[src/rtl/peripherals_io.sv]
// Memory-mapped board I/O block: synchronized switch/button/pin inputs,
// LED and output-pin registers, and a multiplexed 4-digit seven-segment
// display with per-digit decimal points and enables.
module peripherals_io #(
  parameter int REFRESH_BITS = 18
) (
  input  logic        clk,
  input  logic        rst_n,
  input  logic [4:0]  A,
  input  logic [31:0] WD,
  input  logic        WE,
  output logic [31:0] RD,
  input  logic [15:0] sw,
  input  logic [4:0]  btn,
  input  logic [3:0]  ipin,
  output logic [15:0] led,
  output logic [3:0]  opin,
  output logic [6:0]  hex,
  output logic        hex_dot,
  output logic [3:0]  hex_sel
);

  // Word offsets decoded from A[4:2]
  localparam logic [2:0] REG_SW     = 3'd0;
  localparam logic [2:0] REG_BTN    = 3'd1;
  localparam logic [2:0] REG_IPIN   = 3'd2;
  localparam logic [2:0] REG_LED    = 3'd3;
  localparam logic [2:0] REG_OPIN   = 3'd4;
  localparam logic [2:0] REG_HEXVAL = 3'd5;
  localparam logic [2:0] REG_HEXDOT = 3'd6;
  localparam logic [2:0] REG_HEXEN  = 3'd7;

  logic [2:0] reg_sel;
  assign reg_sel = A[4:2];

  // Byte-lane bits of the address and the high write-data bits carry no meaning here
  logic unused_bits;
  assign unused_bits = &{1'b0, A[1:0], WD[31:16]};

  // ---------------------------------------------------------------------
  // Input synchronizers (two flops each)
  // ---------------------------------------------------------------------
  logic [15:0] sw_meta_reg,   sw_sync_reg;
  logic [4:0]  btn_meta_reg,  btn_sync_reg;
  logic [3:0]  ipin_meta_reg, ipin_sync_reg;

  // Two-stage capture of the asynchronous board inputs
  always_ff @(posedge clk or negedge rst_n) begin
    if (!rst_n) begin
      sw_meta_reg   <= '0;
      sw_sync_reg   <= '0;
      btn_meta_reg  <= '0;
      btn_sync_reg  <= '0;
      ipin_meta_reg <= '0;
      ipin_sync_reg <= '0;
    end else begin
      sw_meta_reg   <= sw;
      sw_sync_reg   <= sw_meta_reg;
      btn_meta_reg  <= btn;
      btn_sync_reg  <= btn_meta_reg;
      ipin_meta_reg <= ipin;
      ipin_sync_reg <= ipin_meta_reg;
    end
  end

  // ---------------------------------------------------------------------
  // Writable registers
  // ---------------------------------------------------------------------
  logic [15:0] led_reg;
  logic [3:0]  opin_reg;
  logic [15:0] hexval_reg;
  logic [3:0]  hexdot_reg;
  logic [3:0]  hexen_reg;

  // Register writes; offsets 0x00-0x08 are read-only and fall through
  always_ff @(posedge clk or negedge rst_n) begin
    if (!rst_n) begin
      led_reg    <= '0;
      opin_reg   <= '0;
      hexval_reg <= '0;
      hexdot_reg <= '0;
      hexen_reg  <= 4'hF;
    end else if (WE) begin
      case (reg_sel)
        REG_LED:    led_reg    <= WD[15:0];
        REG_OPIN:   opin_reg   <= WD[3:0];
        REG_HEXVAL: hexval_reg <= WD[15:0];
        REG_HEXDOT: hexdot_reg <= WD[3:0];
        REG_HEXEN:  hexen_reg  <= WD[3:0];
        default:    ;
      endcase
    end
  end

  assign led  = led_reg;
  assign opin = opin_reg;

  // Combinational read mux, zero-extended
  always_comb begin
    RD = '0;
    case (reg_sel)
      REG_SW:     RD = {16'b0, sw_sync_reg};
      REG_BTN:    RD = {27'b0, btn_sync_reg};
      REG_IPIN:   RD = {28'b0, ipin_sync_reg};
      REG_LED:    RD = {16'b0, led_reg};
      REG_OPIN:   RD = {28'b0, opin_reg};
      REG_HEXVAL: RD = {16'b0, hexval_reg};
      REG_HEXDOT: RD = {28'b0, hexdot_reg};
      REG_HEXEN:  RD = {28'b0, hexen_reg};
      default:    RD = '0;
    endcase
  end

  // ---------------------------------------------------------------------
  // Display multiplexing
  // ---------------------------------------------------------------------
  logic [REFRESH_BITS-1:0] refresh_reg;
  logic [1:0]              digit;

  assign digit = refresh_reg[REFRESH_BITS-1 -: 2];

  // Free-running refresh counter; its top two bits pick the active digit
  always_ff @(posedge clk or negedge rst_n) begin
    if (!rst_n) refresh_reg <= '0;
    else        refresh_reg <= refresh_reg + 1'b1;
  end

  // Split HEXVAL into its four nibbles
  logic [3:0] digit_nibble [4];
  generate
    for (genvar gi = 0; gi < 4; gi++) begin : g_nibble
      assign digit_nibble[gi] = hexval_reg[4*gi +: 4];
    end
  endgenerate

  // Active-low glyph in {g,f,e,d,c,b,a} order
  function automatic logic [6:0] glyph(input logic [3:0] v);
    case (v)
      4'h0: glyph = 7'h40;
      4'h1: glyph = 7'h79;
      4'h2: glyph = 7'h24;
      4'h3: glyph = 7'h30;
      4'h4: glyph = 7'h19;
      4'h5: glyph = 7'h12;
      4'h6: glyph = 7'h02;
      4'h7: glyph = 7'h78;
      4'h8: glyph = 7'h00;
      4'h9: glyph = 7'h10;
      4'hA: glyph = 7'h08;
      4'hB: glyph = 7'h03;
      4'hC: glyph = 7'h46;
      4'hD: glyph = 7'h21;
      4'hE: glyph = 7'h06;
      default: glyph = 7'h0E;
    endcase
  endfunction

  logic [6:0] hex_next;
  logic [3:0] hex_sel_next;
  logic       hex_dot_next;

  // Next display pattern for the currently selected digit
  always_comb begin
    hex_next     = glyph(digit_nibble[digit]);
    hex_dot_next = ~hexdot_reg[digit];
    hex_sel_next = 4'b1111;
    if (hexen_reg[digit]) hex_sel_next = ~(4'b0001 << digit);
  end

  logic [6:0] hex_reg;
  logic [3:0] hex_sel_reg;
  logic       hex_dot_reg;

  // Registered display outputs: one cycle behind the counter/registers, glitch-free pins
  always_ff @(posedge clk or negedge rst_n) begin
    if (!rst_n) begin
      hex_reg     <= 7'h40;
      hex_sel_reg <= 4'b1110;
      hex_dot_reg <= 1'b1;
    end else begin
      hex_reg     <= hex_next;
      hex_sel_reg <= hex_sel_next;
      hex_dot_reg <= hex_dot_next;
    end
  end

  assign hex     = hex_reg;
  assign hex_sel = hex_sel_reg;
  assign hex_dot = hex_dot_reg;

endmodule

[config.mk]
export PLATFORM = asap7
export DESIGN_NAME = peripherals_io
export DESIGN_NICKNAME = d
export VERILOG_FILES = /design/src/rtl/peripherals_io.sv
export SDC_FILE = /design/constraint.sdc
export NUM_CORES = 1
export LEC_CHECK = 0
export BUFFER_PORTS_ARGS = -buffer_cell BUFx3_ASAP7_75t_R
export CAP_MARGIN = 5
export CORE_AREA = 1 1 14.5 14.7
export CORNER = BC
export DETAILED_ROUTE_END_ITERATION = 7
export DIE_AREA = 0 0 15.5 15.7
export MAX_ROUTING_LAYER = M5
export PLACE_DENSITY = 0.78
export REMOVE_ABC_BUFFERS = 1
export SLEW_MARGIN = 40
export SYNTH_ARGS = -nofsm -noshare
export SYNTH_HDL_FRONTEND = slang
export SYNTH_SLANG_ARGS = --single-unit
[constraint.sdc]
# times in ps, capacitances in fF
create_clock -name clk -period 260 [get_ports clk]
set_input_delay 13 -clock clk [delete_from_list [all_inputs] [get_ports clk]]
set_output_delay 13 -clock clk [all_outputs]
set_load 1 [all_outputs]
==> results of run 1 <==
-- synthesized netlist by cell type (all sizes together), types with 7 or more instances --
cell and count:
DFFASRHQN 124, INV 74, AO21 48, NOR2 40, BUF 38, NAND2 26, OR3 23, AND2 20
OAI22 16, OA22 14, OA21 12, OA211 11, XOR2 10, OR2 7
-- cell families after synthesis --
family          after synthesis
compound gates              115
xor+xnor                     14
simple gates                132
other cells                   2
flops                       124
buf+inv                     112
fa+ha+maj                     1
-- report_power, final --
part | internal (µW) | switching (µW) | leakage, µW
Clock | 583 | 282 | 0.00525
Combinational | 295 | 215 | 0.0357
Sequential | 681 | 74.6 | 0.0144
Total | 1560 | 572 | 0.0554
-- stage by stage --
stage | hold WS, ps | instances | utilization (%)
final | 2.01 | 1035 | 63.8
after detailed placement | 13.2 | 802 | 52.6
after global routing | 0.288 | 1035 | 63.8
after global placement | 13.2 | 802 | 52.6
after CTS | -27.8 | 1001 | 62.4
after floorplan | -12.8 | 600 | -
-- what timing repair did --
action	CTS	global route
gates resized for setup	0	0
endpoints found under the hold margin	118	14
hold buffers	168	34
-- worst register-to-register path: stages, from the launching register on --
cell         delay (ps)
DFFASRHQNx1          54
OR5x1                49
OR4x1                38
OR3x2                33
OR4x1                32
XNOR2x1              10
-- how the worst max path moves through the flow --
stage | slack (ps) | from | end
CTS | 30 | refresh_reg[0] | refresh_reg[17]
global route | 23 | refresh_reg[0] | refresh_reg[17]
finish | 27 | refresh_reg[0] | refresh_reg[17]
floorplan | 40 | refresh_reg[0] | refresh_reg[17]
global placement | 35 | refresh_reg[0] | refresh_reg[17]
detailed placement | 33 | refresh_reg[0] | refresh_reg[17]
-- area by class of cell --
class / instances / area (µm²) / area share, %
sequential: 124 / 47.0 / 40.6
multi-input combinational: 262 / 27.1 / 23.4
timing repair buffer: 304 / 23.7 / 20.5
tie: 140 / 6.12 / 5.29
clock buffer: 29 / 5.50 / 4.75
inverter: 74 / 3.24 / 2.80
tap: 100 / 2.92 / 2.52
clock inverter: 2 / 0.175 / 0.151
-- per-layer routing --
metal | wire length, µm | part of all wire, %
M4 | 184 | 10
M5 | 94 | 5.3
M3 | 972 | 54
M2 | 537 | 30
M6 | 0 | 0
M7 | 0 | 0
==> results by group, run 1 <==
Power
  – LEAKAGE: about 0.055 µW
  – VDD IR-drop max: 6430 µV
  – Pwr dens: ~18,000 nW/µm²
  – Total Power: ~2100 µW

Floorplanning
  – Row count: 50
  – Die Ht: 15.7 µm
  – Ports: about 130
  – Die Wd: roughly 16 µm
  – Initial core utilization: 44.2%
  – Area of the core: 182 µm²
  – Full die area: 243 µm²

Worst setup path
  – Reg-to-reg endpoint: refresh_reg[17]
  – FF-to-FF path depth: 5
  – CP Max Fanout: 5
  – Flop2flop setup slack: between 20 and 30 ps
  – Worst path required time: between 300 and 400 ps
  – Worst r2r src: refresh_reg[0]
  – Crit. End Element: flop
  – Worst Path Arrival: 279 ps
  – Worst path depth: 5
  – CP peak stage delay: around 54 ps
  – CP Cell Sequence: OR5x1, OR4x1, OR3x2, OR4x1, XNOR2x1
  – Critical path's top delay family: simple AND/OR/NAND/NOR gates
  – CP Launch Type: flop
  – Most used cell, CP: OR4x1
  – Critical path buffers and inverters: 0
  – Crit path max-delay cell type: DFFASRHQNx1
  – Crit Path Category: flop to flop

Route
  – WL/cell: 1.73 µm
  – Initial DRC Count: between 100 and 150
  – First-pass iteration count of the detailed router: 5
  – Antenna-violating nets left: 0
  – Via density: approximately 6
  – Via Count: ~6,000
  – DRC Markers: 0
  – Routed WL: ~1800 µm

Synthesis
  – Fraction of registers with async set/reset: 100%
  – Synth Instances: 500
  – Register bit total from synthesis: 124
  – Largest family of logic cells by synthesized area: compound AO/OA/AOI/OAI gates
  – Mapped Avg Cell Area: between 0.15 and 0.2 µm²
  – Synthesized area: 80.2 µm²
  – Sequential element share of the synthesized area: 58.6%
  – Xor/xnor share of the synthesized area: about 2.8%
  – Post-synthesis cell type count: 31
  – Ys flop type: DFFASRHQNx1
  – Post-synthesis compound-gate area fraction: between 10% and 20%
  – Synth top area share: around 59%
  – Ys Warns: 1
  – Area contributors post-synth: DFFASRHQNx1 59%, AO21x1 5.2%, NOR2x1 4.4%
  – Adder-cell share of the synthesized area: less than 1%
  – Simple-gate portion of the synthesized area: between 10 and 15%
  – Synth area leader: DFFASRHQNx1

GRT
  – Vias in the first global route: 5,866
  – GR Util All Layers: a little under an eighth
  – M4 Use GR: around 2.6%
  – M2 Usage GRT: between 15 and 20%
  – M3 Track Usage GR: between 15 and 20%
  – Largest net degree at the start of global routing: 50
  – First-pass GRT wire length: roughly 2800 µm
  – GR peak layer: M3
  – GRT overflow: 0

Timing
  – Max-slew violations: 0
  – Setup TNS: 0 ps
  – Relative slew margins: between 40% and 50%
  – Fmax: around 4300 MHz
  – Clock period minus worst slack: between 200 and 250 ps
  – Number of setup violations in the final report: 0
  – Final Hold Viols: 0
  – Slew of the pin with the lowest slew margin: roughly 170 ps
  – Post-route setup slack: about 27 ps
  – Clock skew: about 6 ps
  – Period utilization: between 80 and 90%
  – RSZ-0062 raised after global routing: false

Finish
  – Share of cells above drive strength 1: between 40 and 50%
  – Area grow syn2layout: 44.3%
  – Filler cell count: between 700 and 800
  – Number of diodes: 0
  – Max reg flops: 18
  – Most common cell after layout, fill and taps aside: BUFx2
  – Most frequent cells in the layout: 204 x BUFx2, 124 x DFFASRHQNx1, 124 x TIEHIx1
  – Post-route cell area: roughly 120 µm²
  – Layout net count: around 990

Clocking
  – Worst-path clk slew: roughly 10 ps
  – Worst-Skew Late Latency: around 63 ps
  – TritonCTS clock tree: built
  – Root buf cell: BUFx4
  – Clock buffer depth: 2
  – CTS H-tree lvls: 4
  – Postcts setup bufs: 0
  – Clock sink count: around 120
  – CTS Buf Count: 17

Placed design
  – DP Worst Slack: approximately 33 ps
  – GPL Wtd Cong: between 0.6 and 0.7
  – IO buf count: between 90 and 100
  – DP Area: ~95 µm²
  – Post-DP HPWL: roughly 1100 µm

Job
  – Max_cap viols: 0

Outcome
  – Outcome: completed

Min path
  – Hold depth: 5
  – HP Class: input port to flop
  – Min-Delay Endpoint: hexval_reg[8]
  – Hold wc startpoint: WD[8]
Note: power is estimated with default switching activity, not from simulation.
==> run 2: changes to the inputs <==
--- a/config.mk
+++ b/config.mk
@@ -7,12 +7,13 @@
 export LEC_CHECK = 0
 export BUFFER_PORTS_ARGS = -buffer_cell BUFx3_ASAP7_75t_R
 export CAP_MARGIN = 5
-export CORE_AREA = 1 1 14.5 14.7
+export CORE_AREA = 1 1 13.2 13.4
 export CORNER = BC
 export DETAILED_ROUTE_END_ITERATION = 7
-export DIE_AREA = 0 0 15.5 15.7
+export DIE_AREA = 0 0 14.2 14.4
 export MAX_ROUTING_LAYER = M5
-export PLACE_DENSITY = 0.78
+export PLACE_DENSITY = 0.9
+export RECOVER_POWER = 100
 export REMOVE_ABC_BUFFERS = 1
 export SLEW_MARGIN = 40
 export SYNTH_ARGS = -nofsm -noshare
==> results by group, run 2 (synthesized netlist as in run 1, its figures left out) <==
Outcome
  – Outcome: completed

Timing
  – Hold WS: 2.95 ps (+0.944 ps)
  – Setup TNS: 0 ps (unchanged)
  – Period utilization: 91.5% (+1.8 points)
  – RSZ-0062 raised after global routing: false
  – Number of setup violations in the final report: 0 (unchanged)
  – Final Hold Viols: 0 (unchanged)
  – Relative slew margins: 46.6% (-1.4 points)
  – Fmax: 4200 MHz (-2.0%)
  – Clock period minus worst slack: 238 ps (+4.76 ps)
  – Clock skew: 4.28 ps (-1.83 ps)
  – Slew of the pin with the lowest slew margin: 171 ps (+4.53 ps)
  – Max-slew violations: 0 (unchanged)

Placed design
  – IO buf count: 94 (unchanged)
  – GPL Wtd Cong: 0.628 (+1.6%)
  – Post-DP HPWL: 1110 µm (+1.8%)

Power
  – LEAKAGE: 0.0526 µW (-5.0%)
  – VDD IR-drop max: 6470 µV (+0.67%)
  – Pwr dens: 18,200 nW/µm² (-1.0%)

Min path
  – Min-Delay Endpoint: hexval_reg[7]
  – Hold wc startpoint: WD[7]
  – Hold depth: 5 (unchanged)
  – HP Class: input port to flop

Worst setup path
  – Most used cell, CP: OR4x1
  – FF-to-FF path depth: 5 (unchanged)
  – Reg-to-reg endpoint: refresh_reg[17]
  – CP Cell Sequence: OR5x1, OR4x1, OR3x1, OR4x1, XNOR2x1
  – Worst r2r src: refresh_reg[0]
  – Worst Path Arrival: 283 ps (+4 ps)
  – CP peak stage delay: 55 ps (about the same)
  – Flop2flop setup slack: 22 ps (-5 ps)
  – Crit path max-delay cell type: DFFASRHQNx1
  – Crit. End Element: flop
  – Critical path buffers and inverters: 0 (unchanged)
  – CP Launch Type: flop
  – Worst path required time: 305 ps (about the same)
  – Crit Path Category: flop to flop
  – CP Max Fanout: 5 (unchanged)
  – Critical path's top delay family: simple AND/OR/NAND/NOR gates

Route
  – Total length of routed M4 wires: 264 µm (+43%)
  – Antenna-violating nets left: 0 (unchanged)
  – Initial DRC Count: 176 (+28%)
  – Via density: 6.51 (+9.6%)
  – M2 wire length: 550 µm (+2.4%)
  – Via Count: 6,669 (+8.4%)
  – First-pass iteration count of the detailed router: 4 (-1)
  – Routed WL: 2170 µm (+21%)
  – Routed M3 length: 1220 µm (+25%)
  – DRC Markers: 0 (unchanged)
  – WL/cell: 2.12 µm (+23%)

Floorplanning
  – Initial core utilization: 54.4% (+10 points)
  – Full die area: 204 µm² (-16%)
  – Die Ht: 14.4 µm (-8.3%)
  – Die Wd: 14.2 µm (-8.4%)
  – Row count: 45 (-10%)
  – Ports: 129 (unchanged)
  – Area of the core: 148 µm² (-19%)

Finish
  – Number of diodes: 0 (unchanged)
  – Share of cells above drive strength 1: 44.2% (-0.17 points)
  – Filler cell count: 586 (-26%)
  – Most common cell after layout, fill and taps aside: BUFx2
  – Max reg flops: 18 (unchanged)
  – Multi-input logic area: 27.1 µm² (about the same)
  – FF+latch area: 47.0 µm² (unchanged)
  – Most frequent cells in the layout: 285 x BUFx2, 124 x DFFASRHQNx1, 124 x TIEHIx1
  – Layout net count: 987 (-0.10%)
  – Area grow syn2layout: 41.6%

Clocking
  – CTS Buf Count: 17 (unchanged)
  – Worst-path clk slew: 12 ps (about the same)
  – Root buf cell: BUFx4
  – TritonCTS clock tree: built
  – Worst-Skew Late Latency: 62 ps (about the same)
  – CTS resizes: 0 (unchanged)
  – Clock sink count: 124 (unchanged)
  – Clock buffer depth: 2 (unchanged)
  – CTS H-tree lvls: 4 (unchanged)

GRT
  – First-pass GRT wire length: 3140 µm (+11%)
  – Vias in the first global route: 6,220 (+6.0%)
  – GRT overflow: 0 (unchanged)
  – Largest net degree at the start of global routing: 47 (-6.0%)
  – GR Util All Layers: 16.1% (+4.4 points)

Job
  – Max_cap viols: 0 (unchanged)
## run 2: cell types whose count changed in the layout (fill, tap and decap cells not counted), moves of 2 or more
| cell | delta |
|---|---|
| BUFx2 | +81 |
| BUFx3 | -83 |
| BUFx8 | -2 |
| BUFx12 | -2 |
| INVx3 | +4 |
## run 2: layer usage
metal | vias up | GRT usage, % | share of wire, %
M4 | 150 | 3.60 | 12
M2 | 3484 | 22.7 | 25
M1 | 2317 | - | -
M6 | 0 | - | 0
M5 | 0 | 5.53 | 6.5
M3 | 718 | 28.3 | 56
M7 | - | - | 0
## run 2: final cells by class
class                   instances  area share [%]
clock buffers                  23            3.99
clock inverters                 8           0.577
inverters                      74            2.85
multi-input cells             262            23.9
flip-flops and latches        124            41.4
well taps                      90            2.31
tie cells                     140            5.39
repair buffers                303            19.7
## run 2: power breakdown
part	switching (µW)	internal, µW
sequential	80.4	681
clock	311	499
combinational	228	271
## run 2: worst min-delay path, delay by kind of cell
family	cells	cell delay, ps
AO/OA/AOI/OAI	1	15
buffers and inverters	4	47
## run 2: stage by stage
| stage | utilization, % | cells | area [µm²] | worst slack [ps] | total power, µW |
|---|---|---|---|---|---|
| after floorplan | - | 600 | 83.5 | 40.0 | 1030 |
| after global placement | 64.4 | 791 | 95.0 | 34.9 | 1180 |
| after detailed placement | 64.4 | 791 | 95.0 | 30.0 | 1190 |
| after CTS | 76.1 | 988 | 112 | 24.7 | 2050 |
| after global routing | 77.0 | 1024 | 114 | 16.4 | 2120 |
| final | 77.0 | 1024 | 114 | 22.2 | 2070 |
## run 2: repair_timing
item | in CTS | in global routing
setup buffers | 0 | 0
endpoints found under the hold margin | 119 | 14
hold buffers | 166 | 36
## run 2: worst max-delay path by stage
stage                              start               to  slack, ps  depth (start not counted)
after detailed placement  refresh_reg[0]  refresh_reg[17]         30                          5
after floorplan           refresh_reg[0]  refresh_reg[17]         40                          5
final                     refresh_reg[0]  refresh_reg[17]         22                          5
after CTS                 refresh_reg[0]  refresh_reg[17]         25                          5
after global routing      refresh_reg[0]  refresh_reg[17]         16                          5
after global placement    refresh_reg[0]  refresh_reg[17]         35                          5
==> run 3: changes to the inputs <==
--- a/config.mk
+++ b/config.mk
@@ -5,7 +5,7 @@
 export SDC_FILE = /design/constraint.sdc
 export NUM_CORES = 1
 export LEC_CHECK = 0
-export BUFFER_PORTS_ARGS = -buffer_cell BUFx3_ASAP7_75t_R
+export BUFFER_PORTS_ARGS = -buffer_cell BUFx2_ASAP7_75t_R
 export CAP_MARGIN = 5
 export CORE_AREA = 1 1 13.2 13.4
 export CORNER = BC
==> results by group, run 3 (synthesized netlist as in run 1, its figures left out) <==
Finish
  – Layout net count: 982 (-0.51%)
  – Number of diodes: 0 (unchanged)
  – Area grow syn2layout: 40.9%
  – Max reg flops: 18 (unchanged)
  – Layout Utilization: 76.6% (-0.42 points)
  – Post-route cell area: 113 µm² (-0.55%)
  – Share of cells above drive strength 1: 44.0% (-0.24 points)
  – Most frequent cells in the layout: 297 x BUFx2, 124 x DFFASRHQNx1, 124 x TIEHIx1
  – Most common cell after layout, fill and taps aside: BUFx2
  – Layout Cells excl Fill: 1,020 (-0.39%)

Worst setup path
  – FF-to-FF path depth: 5 (unchanged)
  – Crit Path Category: flop to flop
  – CP Launch Type: flop
  – Flop2flop setup slack: 25 ps (+3 ps)
  – Worst path required time: 306 ps (about the same)
  – Reg-to-reg endpoint: refresh_reg[17]
  – Worst r2r src: refresh_reg[0]
  – CP Max Fanout: 5 (unchanged)
  – Crit. End Element: flop
  – Worst Path Arrival: 281 ps (about the same)

Timing
  – Fmax: 4250 MHz (+1.2%)
  – Setup TNS: 0 ps (unchanged)
  – Max-slew violations: 0 (unchanged)
  – Period utilization: 90.4% (-1.1 points)
  – Number of setup violations in the final report: 0 (unchanged)
  – Slew of the pin with the lowest slew margin: 222 ps (+51.5 ps)
  – RSZ-0062 raised after global routing: false
  – Clock period minus worst slack: 235 ps (-2.75 ps)
  – Clock skew: 4.82 ps (+0.539 ps)
  – Final Hold Viols: 0 (unchanged)
  – Relative slew margins: 30.5% (-16 points)

Clocking
  – Clock buffer depth: 2 (unchanged)
  – CTS H-tree lvls: 4 (unchanged)
  – Postcts setup bufs: 0 (unchanged)
  – CTS Buf Count: 17 (unchanged)
  – CTS resizes: 0 (unchanged)
  – Clock sink count: 124 (unchanged)
  – Worst-Skew Late Latency: 63 ps (about the same)
  – TritonCTS clock tree: built
  – Root buf cell: BUFx4
  – Worst-path clk slew: 12 ps (about the same)

Floorplanning
  – Ports: 129 (unchanged)
  – Die Wd: 14.2 µm (unchanged)
  – Full die area: 204 µm² (unchanged)
  – Area of the core: 148 µm² (unchanged)
  – Row count: 45 (unchanged)
  – Initial core utilization: 54.4% (unchanged)
  – Die Ht: 14.4 µm (unchanged)

Outcome
  – Outcome: completed

Route
  – WL/cell: 2.09 µm (-1.4%)
  – Via Count: 6,608 (-0.91%)
  – Antenna-violating nets left: 0 (unchanged)
  – Routed WL: 2130 µm (-1.7%)
  – First-pass iteration count of the detailed router: 4 (unchanged)
  – Via density: 6.48 (-0.53%)
  – DRC Markers: 0 (unchanged)
  – Routed M3 length: 1180 µm (-2.8%)
  – M2 wire length: 573 µm (+4.2%)
  – Initial DRC Count: 245 (+39%)
  – Total length of routed M4 wires: 258 µm (-2.3%)

Job
  – Max_cap viols: 0 (unchanged)

GRT
  – First-pass GRT wire length: 2980 µm (-5.2%)
  – Vias in the first global route: 6,038 (-2.9%)
  – GRT overflow: 0 (unchanged)
  – GR Util All Layers: 15.2% (-0.95 points)
  – Largest net degree at the start of global routing: 70 (+49%)

Power
  – Pwr dens: 17,800 nW/µm² (-2.2%)
  – VDD IR-drop max: 6390 µV (-1.2%)
  – Total Power: 2010 µW (-2.8%)
  – LEAKAGE: 0.0515 µW (-2.0%)

Min path
  – Min-Delay Endpoint: hexval_reg[12]
  – Hold wc startpoint: WD[12]
  – Hold depth: 5 (unchanged)
  – HP Class: input port to flop

Placed design
  – IO buf count: 94 (unchanged)
  – DP Area: 93.8 µm² (-1.3%)
  – GPL Wtd Cong: 0.625 (-0.49%)
  – Post-DP HPWL: 1100 µm (-1.0%)
  – Inst Count DP: 789 (-0.25%)
## run 3: changes by cell type in the layout (fill, tap and decap cells not counted), sizes merged
| cell | change |
|---|---|
| BUF | -11 |
| INV | +5 |
| CKINVDC | +2 |
## run 3: worst max-delay path by stage
| stage | startpoint | endpoint | slack, ps | cells past startpoint |
|---|---|---|---|---|
| global route | refresh_reg[0] | refresh_reg[17] | 21 | 5 |
| CTS | refresh_reg[0] | refresh_reg[17] | 28 | 5 |
| global placement | refresh_reg[0] | refresh_reg[17] | 35 | 5 |
| finish | refresh_reg[0] | refresh_reg[17] | 25 | 5 |
| floorplan | refresh_reg[0] | refresh_reg[17] | 40 | 5 |
| detailed placement | refresh_reg[0] | refresh_reg[17] | 31 | 5 |
## run 3: what timing repair did
action / 4_1_cts / 5_1_grt
endpoints found under the hold margin: 113 / 12
hold buffers: 167 / 32
setup endpoints to repair: 0 / 0
## run 3: final cells by class
cell class	count	area, µm²
clock inverter	15	1.81
fill	576	34.6
sequential	124	47.0
inverter	74	3.24
clock buffer	17	3.37
tie	140	6.12
multi-input combinational	262	27.1
timing repair buffer	298	21.7
tap	90	2.62
## run 3: stage by stage
step | hold slack (ps) | worst slack [ps]
detailed placement | 14.1 | 31.0
global route | 0.163 | 20.7
global placement | 14.1 | 34.8
CTS | -27.8 | 28.2
floorplan | -12.8 | 40.0
finish | 2.18 | 24.9
## run 3: critical path: stages, from the launching register on
cell	delay (ps)
DFFASRHQNx1	54
OR5x1	50
OR4x1	38
OR3x1	34
OR4x1	33
XNOR2x1	10
## run 3: metal layers
layer / track usage, % / part of all wire, % / vias to the layer above
M1: - / - / 2308
M7: - / 0 / -
M3: 26.0 / 55 / 671
M4: 3.54 / 12 / 143
M5: 4.79 / 5.7 / 0
M6: - / 0 / 0
M2: 22.4 / 27 / 3486
## run 3: power by group
group / switching [µW] / total, µW / internal (µW)
Combinational: 224 / 493 / 269
Clock: 358 / 759 / 402
Sequential: 80.4 / 761 / 681
Total: 662 / 2010 / 1350
